### src/rtl/ring_router_ctrl.sv
// Per-node ring router controller: header decode, three 2-way round-robin
// output arbiters, buffer strobes, VC polarity and saturating transfer counters.
module ring_router_ctrl #(
   parameter int   HOP_W         = 4,
   parameter int   CNT_W         = 16,
   parameter logic INIT_POLARITY = 1'b0
) (
   input  logic             clk,
   input  logic             reset,
   input  logic             cw_in_full,
   input  logic             cw_in_vc,
   input  logic [HOP_W-1:0] cw_in_hop,
   input  logic             ccw_in_full,
   input  logic             ccw_in_vc,
   input  logic [HOP_W-1:0] ccw_in_hop,
   input  logic             pe_in_full,
   input  logic             pe_in_vc,
   input  logic             pe_in_dir,
   input  logic             cw_out_empty,
   input  logic             ccw_out_empty,
   input  logic             pe_out_empty,
   output logic             cw_in_rd,
   output logic             ccw_in_rd,
   output logic             pe_in_rd,
   output logic             cw_out_wr,
   output logic             ccw_out_wr,
   output logic             pe_out_wr,
   output logic             cw_out_sel,
   output logic             ccw_out_sel,
   output logic             pe_out_sel,
   output logic             polarity,
   output logic [CNT_W-1:0] cw_out_cnt,
   output logic [CNT_W-1:0] ccw_out_cnt,
   output logic [CNT_W-1:0] pe_out_cnt
);

   localparam logic [CNT_W-1:0] CNT_MAX = '1;
   localparam logic [CNT_W-1:0] CNT_ONE = CNT_W'(1);

   logic prio_cw, prio_ccw, prio_pe;
   logic cw_elig, ccw_elig, pe_elig;
   logic r_cw0, r_cw1, r_ccw0, r_ccw1, r_pe0, r_pe1;
   logic g_cw0, g_cw1, g_ccw0, g_ccw1, g_pe0, g_pe1;

   // A packet only competes in the phase matching its virtual channel.
   assign cw_elig  = cw_in_full  && (cw_in_vc  == polarity);
   assign ccw_elig = ccw_in_full && (ccw_in_vc == polarity);
   assign pe_elig  = pe_in_full  && (pe_in_vc  == polarity);

   assign r_pe0  = cw_elig  && (cw_in_hop  == '0);
   assign r_cw0  = cw_elig  && (cw_in_hop  != '0);
   assign r_pe1  = ccw_elig && (ccw_in_hop == '0);
   assign r_ccw0 = ccw_elig && (ccw_in_hop != '0);
   assign r_cw1  = pe_elig  && !pe_in_dir;
   assign r_ccw1 = pe_elig  &&  pe_in_dir;

   // Lone requester always wins; on contention the priority bit picks the index.
   assign g_cw0  = cw_out_empty  && r_cw0  && (!r_cw1  || !prio_cw);
   assign g_cw1  = cw_out_empty  && r_cw1  && (!r_cw0  ||  prio_cw);
   assign g_ccw0 = ccw_out_empty && r_ccw0 && (!r_ccw1 || !prio_ccw);
   assign g_ccw1 = ccw_out_empty && r_ccw1 && (!r_ccw0 ||  prio_ccw);
   assign g_pe0  = pe_out_empty  && r_pe0  && (!r_pe1  || !prio_pe);
   assign g_pe1  = pe_out_empty  && r_pe1  && (!r_pe0  ||  prio_pe);

   assign cw_out_wr   = g_cw0  | g_cw1;
   assign ccw_out_wr  = g_ccw0 | g_ccw1;
   assign pe_out_wr   = g_pe0  | g_pe1;
   assign cw_out_sel  = g_cw1;
   assign ccw_out_sel = g_ccw1;
   assign pe_out_sel  = g_pe1;

   assign cw_in_rd  = g_cw0 | g_pe0;
   assign ccw_in_rd = g_ccw0 | g_pe1;
   assign pe_in_rd  = g_cw1 | g_ccw1;

   // Priority only rotates when a contended grant was actually issued.
   always_ff @(posedge clk) begin
      if (reset) begin
         polarity <= INIT_POLARITY;
         prio_cw  <= 1'b0;
         prio_ccw <= 1'b0;
         prio_pe  <= 1'b0;
      end else begin
         polarity <= ~polarity;
         if (cw_out_empty && r_cw0 && r_cw1)
            prio_cw <= ~prio_cw;
         if (ccw_out_empty && r_ccw0 && r_ccw1)
            prio_ccw <= ~prio_ccw;
         if (pe_out_empty && r_pe0 && r_pe1)
            prio_pe <= ~prio_pe;
      end
   end

   // Counters stick at all-ones rather than wrapping.
   always_ff @(posedge clk) begin
      if (reset) begin
         cw_out_cnt  <= '0;
         ccw_out_cnt <= '0;
         pe_out_cnt  <= '0;
      end else begin
         if (cw_out_wr && (cw_out_cnt != CNT_MAX))
            cw_out_cnt <= cw_out_cnt + CNT_ONE;
         if (ccw_out_wr && (ccw_out_cnt != CNT_MAX))
            ccw_out_cnt <= ccw_out_cnt + CNT_ONE;
         if (pe_out_wr && (pe_out_cnt != CNT_MAX))
            pe_out_cnt <= pe_out_cnt + CNT_ONE;
      end
   end

endmodule

### config.mk
export PLATFORM = asap7
export DESIGN_NAME = ring_router_ctrl
export DESIGN_NICKNAME = d
export VERILOG_FILES = /design/src/rtl/ring_router_ctrl.sv
export SDC_FILE = /design/constraint.sdc
export NUM_CORES = 1
export LEC_CHECK = 0
export BUFFER_PORTS_ARGS = -buffer_cell BUFx2_ASAP7_75t_R
export CAP_MARGIN = 15
export CORE_MARGIN = 1
export CORE_UTILIZATION = 25
export CORNER = BC
export CTS_CLUSTER_DIAMETER = 15
export CTS_CLUSTER_SIZE = 30
export DETAILED_ROUTE_END_ITERATION = 8
export PLACE_DENSITY = 0.47
export SLEW_MARGIN = 20
export SYNTH_ARGS = -nofsm -noshare
export SYNTH_HDL_FRONTEND = slang
export SYNTH_SLANG_ARGS = --single-unit
export TNS_END_PERCENT = 10
### constraint.sdc
# times in ps, capacitances in fF
create_clock -name clk -period 240 [get_ports clk]
set_input_delay 12 -clock clk [delete_from_list [all_inputs] [get_ports clk]]
set_output_delay 12 -clock clk [all_outputs]
set_load 0.5 [all_outputs]
# Word-level counts from Yosys, hierarchy flattened
# Cells that the tools add are included.
dict set report word_totals {
  regBits 52
  latch_bits 0
  ramBits 0
  romBits 0
  output_inout_bits 58
  mem_count 0
}
dict set report op_classes {
  n_addsub 3
  mul 0
  div_mod_pow 0
  magnitude_cmp 0
  eq_ne 6
  n_shift 0
  muxes 0
  bitwise_logic 10
  n_reduce_logical 47
}
# op count
set op_table {}
lappend op_table {{16-bit by 1-bit adder with 16-bit output, second input constant} 3}
lappend op_table {{16-bit inequality test, second input constant} 3}
lappend op_table {{1-bit logical AND} 27}
lappend op_table {{1-bit zero test} 10}
lappend op_table {{4-bit zero test} 2}
lappend op_table {{4-bit nonzero test} 2}
lappend op_table {{1-bit logical OR} 6}
lappend op_table {{1-bit OR} 6}
lappend op_table {{1-bit NOT} 4}
lappend op_table {{1-bit equality test} 3}

# Logic depth before layout (Yosys ltp)
dict set report logic_depth {
  depth_word 8
  ltp_mapped 8
  mapped_depth_nobuf 6
}

# Worst setup path after synthesis
# Ideal clock, no wire load.
dict set report synth_path {
  path_type {flip-flop to flip-flop}
  start {register polarity}
  end {register pe_out_cnt[6]}
  t_arrival_ps 188.6
  required_ps 225.0
  setup_slack_ps 36.4
  stages_incl_launch_ff 8
  n_path_buf 2
  cell_sequence {DFFHQNx1 -> BUFx6f -> XNOR2x2 -> OA33x2 -> AOI211x1 -> BUFx4f -> AND4x1 -> AO21x2}
}
dict set report synth_via {
  elab_chain_cells 8
  elab_cells_between_ends 16
}
# element line_no
set synth_lines {}
lappend synth_lines {{from (decl)} 31} ;# output logic polarity,
lappend synth_lines {{from (signal assigned)} 84} ;# polarity <= ~polarity;
lappend synth_lines {{1-bit equality test (on tied branches)} {47, 46}}
lappend synth_lines {{1-bit logical AND (on tied branches)} {47, 46}}
lappend synth_lines {{1-bit logical AND (on tied branches)} {52, 50}}
lappend synth_lines {{1-bit zero test (on tied branches)} {62, 63}}
lappend synth_lines {{1-bit logical OR (on tied branches)} {62, 63}}
lappend synth_lines {{1-bit logical AND (on tied branches)} {62, 63}}
lappend synth_lines {{1-bit OR *} 67} ;# assign pe_out_wr = g_pe0 | g_pe1;
lappend synth_lines {{1-bit logical AND *} 105} ;# if (pe_out_wr && (pe_out_cnt != CNT_MAX))
lappend synth_lines {{to (signal assigned)} 106} ;# pe_out_cnt <= pe_out_cnt + CNT_ONE;
lappend synth_lines {{to (decl)} 34} ;# output logic [CNT_W-1:0] pe_out_cnt
# Every way passes the cells marked *; elsewhere a longest branch is shown, timed or not.
# A chain may end at the register's enable or synchronous reset.

# Worst setup path after layout
dict set report layout_path {
  start {register polarity}
  end {output port cw_in_rd}
}
dict set report layout_via {
  elab_chain_cells 7
  elab_cells_between_ends 19
}
# element line_no
set layout_lines {}
lappend layout_lines {{1-bit equality test (on tied branches)} {48, 47}}
lappend layout_lines {{1-bit logical AND (on tied branches)} {48, 47}}
lappend layout_lines {{1-bit logical AND (on tied branches)} {54, 52}}
lappend layout_lines {{1-bit zero test (on tied branches)} {58, 62}}
lappend layout_lines {{1-bit logical OR (on tied branches)} {58, 62}}
lappend layout_lines {{1-bit logical AND (on tied branches)} {58, 62}}
lappend layout_lines {{1-bit OR *} 72} ;# assign cw_in_rd = g_cw0 | g_pe0;
lappend layout_lines {{to (decl)} 22} ;# output logic cw_in_rd,
# Marked as above.

==> results by group <==
Worst setup path
  – Maximum fanout along the worst path: 7
  – Required time of the worst setup path: 228 ps
  – WS Path Type: reg2out
  – Critical path arrival: 219 ps
  – CP Capture Type: output port
  – Crit start category: flop

Status
  – Status: completed

GRT
  – Largest net degree at the start of global routing: 33
  – First-pass GRT wire length: 1470 um
  – Vias in the first global route: 2994
  – GR Util All Layers: 5.03%
  – GRT Residual Overflow: 0

Clock network
  – Root buffer cell: BUFx4
  – Sink Count: 52
  – Maximum clock path buffer count: 2
  – CTS tree: done
  – H-tree Lvls: 2
  – Num CTS Buffers: 5
  – Clock insertion delay at the later pin of the skew report: 46 ps
  – Clk pin slew, worst setup/hold paths: 23 ps

Power
  – Max IR drop VDD: 3.95 mV
  – PwrDens: 13100 nW/um^2
  – Pleak: 32.2 nW
  – Total power: 0.681 mW

STA
  – Slew @ Worst Pin: 60.2 ps
  – Final Skew: 2.98 ps
  – TNS Setup: 0 ps
  – Setup Viol. Count Final: 0
  – Max Clk Rate: 4.33 GHz
  – Fin. max-slew vios: 0
  – Slew margin rel.: 81.2%
  – Ratio of final minimum period to clock period: 96.3%
  – RSZ-0062 raised after global routing: false
  – Min Tclk post-route: 231 ps
  – Final hold vios: 0

Logic synthesis
  – Total number of yosys warnings: 1
  – Post-synthesis register bit count: 52
  – Post-synthesis sequential area ratio: 35.8%
  – Post-synth top area cell: DFFHQNx1
  – Commonest cells post-synth: INVx1 (61), DFFHQNx1 (52), AND3x1 (26), OR3x1 (23)
  – Synthesized area per cell: 0.125 sq um
  – Synth Flop Type: DFFHQNx1
  – Post-synth top area share: 35.8%
  – Syn Nets: 360
  – Cell with the most instances after synthesis: INVx1
  – Leading post-synthesis cells by cell area: DFFHQNx1 (36%), INVx1 (6.3%), AND3x1 (5.4%), OR3x1 (4.7%), OA211x2 (3.9%)
  – Post-synth cell types: 38
  – Cell count after synthesis: 340
  – Ys async rst share: 0%
  – Syn Std Cell Area: 42.4 sq um

Hold path
  – Hold Crit Class: in2reg

Layout
  – Area grow syn2layout: 22.3%
  – Final #Nets: 441
  – Fraction of layout cells with a size suffix above 1: 39.8%
  – Post-Layout Cell Count: 516
  – Antenna cells: 0

Routing
  – Number of vias per cell: 6.32
  – Antenna viol nets, final: 0
  – 1st-iter DRT viols: 67
  – WL final: 923 um
  – WL/cell: 1.79 um
  – Drt pass-1 iters: 4
  – Vias: 3259
  – # DRC: 0

Die
  – Boundary Pins: 78
  – Core area: 164 sq um
  – Die width: 15.0 um
  – Initial Util: 25.8%
  – Die area: 226 sq um
  – Row cnt: 47
  – Die Y-Extent: 15.0 um

Placed design
  – IO buf count: 77
  – # placed instances: 506
  – HPWL after DPL: 731 um
  – RD Place Congestion: 0.546

Job
  – Max Cap Viol: 0
[repair_timing]
action,CTS,global route
setup endpoints to repair,3,1
pin swaps,0,1
setup buffers,0,1
hold buffers,1,0
gates resized for setup,1,0
endpoints found under the hold margin,9,0
[final timing paths]
| kind | from | end | slack [ps] | cells after the start |
|---|---|---|---|---|
| min | reset | pe_out_cnt[8] | 9 | 4 |
| min reg2reg | pe_out_cnt[11] | pe_out_cnt[11] | 39 | 1 |
| max reg2reg | polarity | ccw_out_cnt[12] | 29 | 5 |
| max | polarity | cw_in_rd | 9 | 5 |
[final cells by class]
| cell class | instances | area [sq um] |
|---|---|---|
| inverters | 62 | 2.73 |
| well taps | 94 | 2.74 |
| fillers | 789 | 113 |
| multi-input cells | 214 | 23.2 |
| flip-flops and latches | 52 | 15.2 |
| clock buffers | 8 | 1.50 |
| repair buffers | 86 | 6.44 |
[critical path, cell delays in order (launching register included)]
cell,delay [ps]
DFFHQNx2,56
XNOR2x2,30
OR3x1,27
OR2x2,20
AO33x2,26
BUFx2,14
[cell families after synthesis]
logic type	share of synthesized area [%]
DFF	35.8
AOI/OAI and AO/OA	21.0
and+or+nand+nor	28.8
xor gates and xnor gates	4.96
buffers and inverters	9.39
[layout by cell type, fill, tap and decap left out, types with 2 or more instances in the layout]
cell / Yosys / final
INVx1: 61 / 61
NOR2x1: 15 / 15
XOR2x2: 4 / 4
AOI211x1: 5 / 5
AND3x1: 26 / 26
BUFx4: 0 / 5
OA21x2: 10 / 10
AOI221x1: 2 / 2
AO21x1: 11 / 11
OA211x2: 14 / 14
OR4x1: 15 / 15
AO31x2: 2 / 2
NAND2x1: 8 / 8
BUFx2: 6 / 78
OAI21x1: 13 / 13
OR3x1: 23 / 23
BUFx3: 0 / 7
OR2x2: 13 / 13
AOI21x1: 7 / 7
AND4x1: 3 / 3
XNOR2x2: 8 / 8
AO33x2: 2 / 2
BUFx24: 0 / 2
AND2x2: 14 / 14
NOR3x1: 5 / 5
AO32x1: 2 / 2
OR5x1: 2 / 2
DFFHQNx1: 52 / 51
[flip-flops by register name (all words and copies together), names as in the netlist]
name / count
ccw_out_cnt: 16
cw_out_cnt: 16
pe_out_cnt: 16
polarity: 1
prio_ccw: 1
prio_cw: 1
prio_pe: 1
[stage by stage]
step | setup slack [ps] | hold slack [ps] | instance area, sq um | util, %
after floorplan | 36.4 | 19.7 | 42.4 | -
after global placement | 19.6 | 38.4 | 50.1 | 30.5
after detailed placement | 18.1 | 39.0 | 50.1 | 30.5
after CTS | 4.86 | 7.49 | 51.7 | 31.5
after global routing | 0.0526 | 8.23 | 51.8 | 31.5
final | 8.83 | 8.56 | 51.8 | 31.5
[report_power, final]
group / internal [mW] / switching, mW
logic: 0.0303 / 0.0339
clock network: 0.171 / 0.115
registers: 0.327 / 0.00348
[layer usage]
layer | share of wire (%) | wire [um] | GRT usage (%)
M7 | 0 | 0 | 0
M4 | 10 | 93 | 2.78
M5 | 3.5 | 32 | 1.56
M6 | 0 | 0 | 0
M3 | 42 | 384 | 8.58
M2 | 45 | 413 | 11.9
No activity file was read; power rests on OpenSTA's default activity.
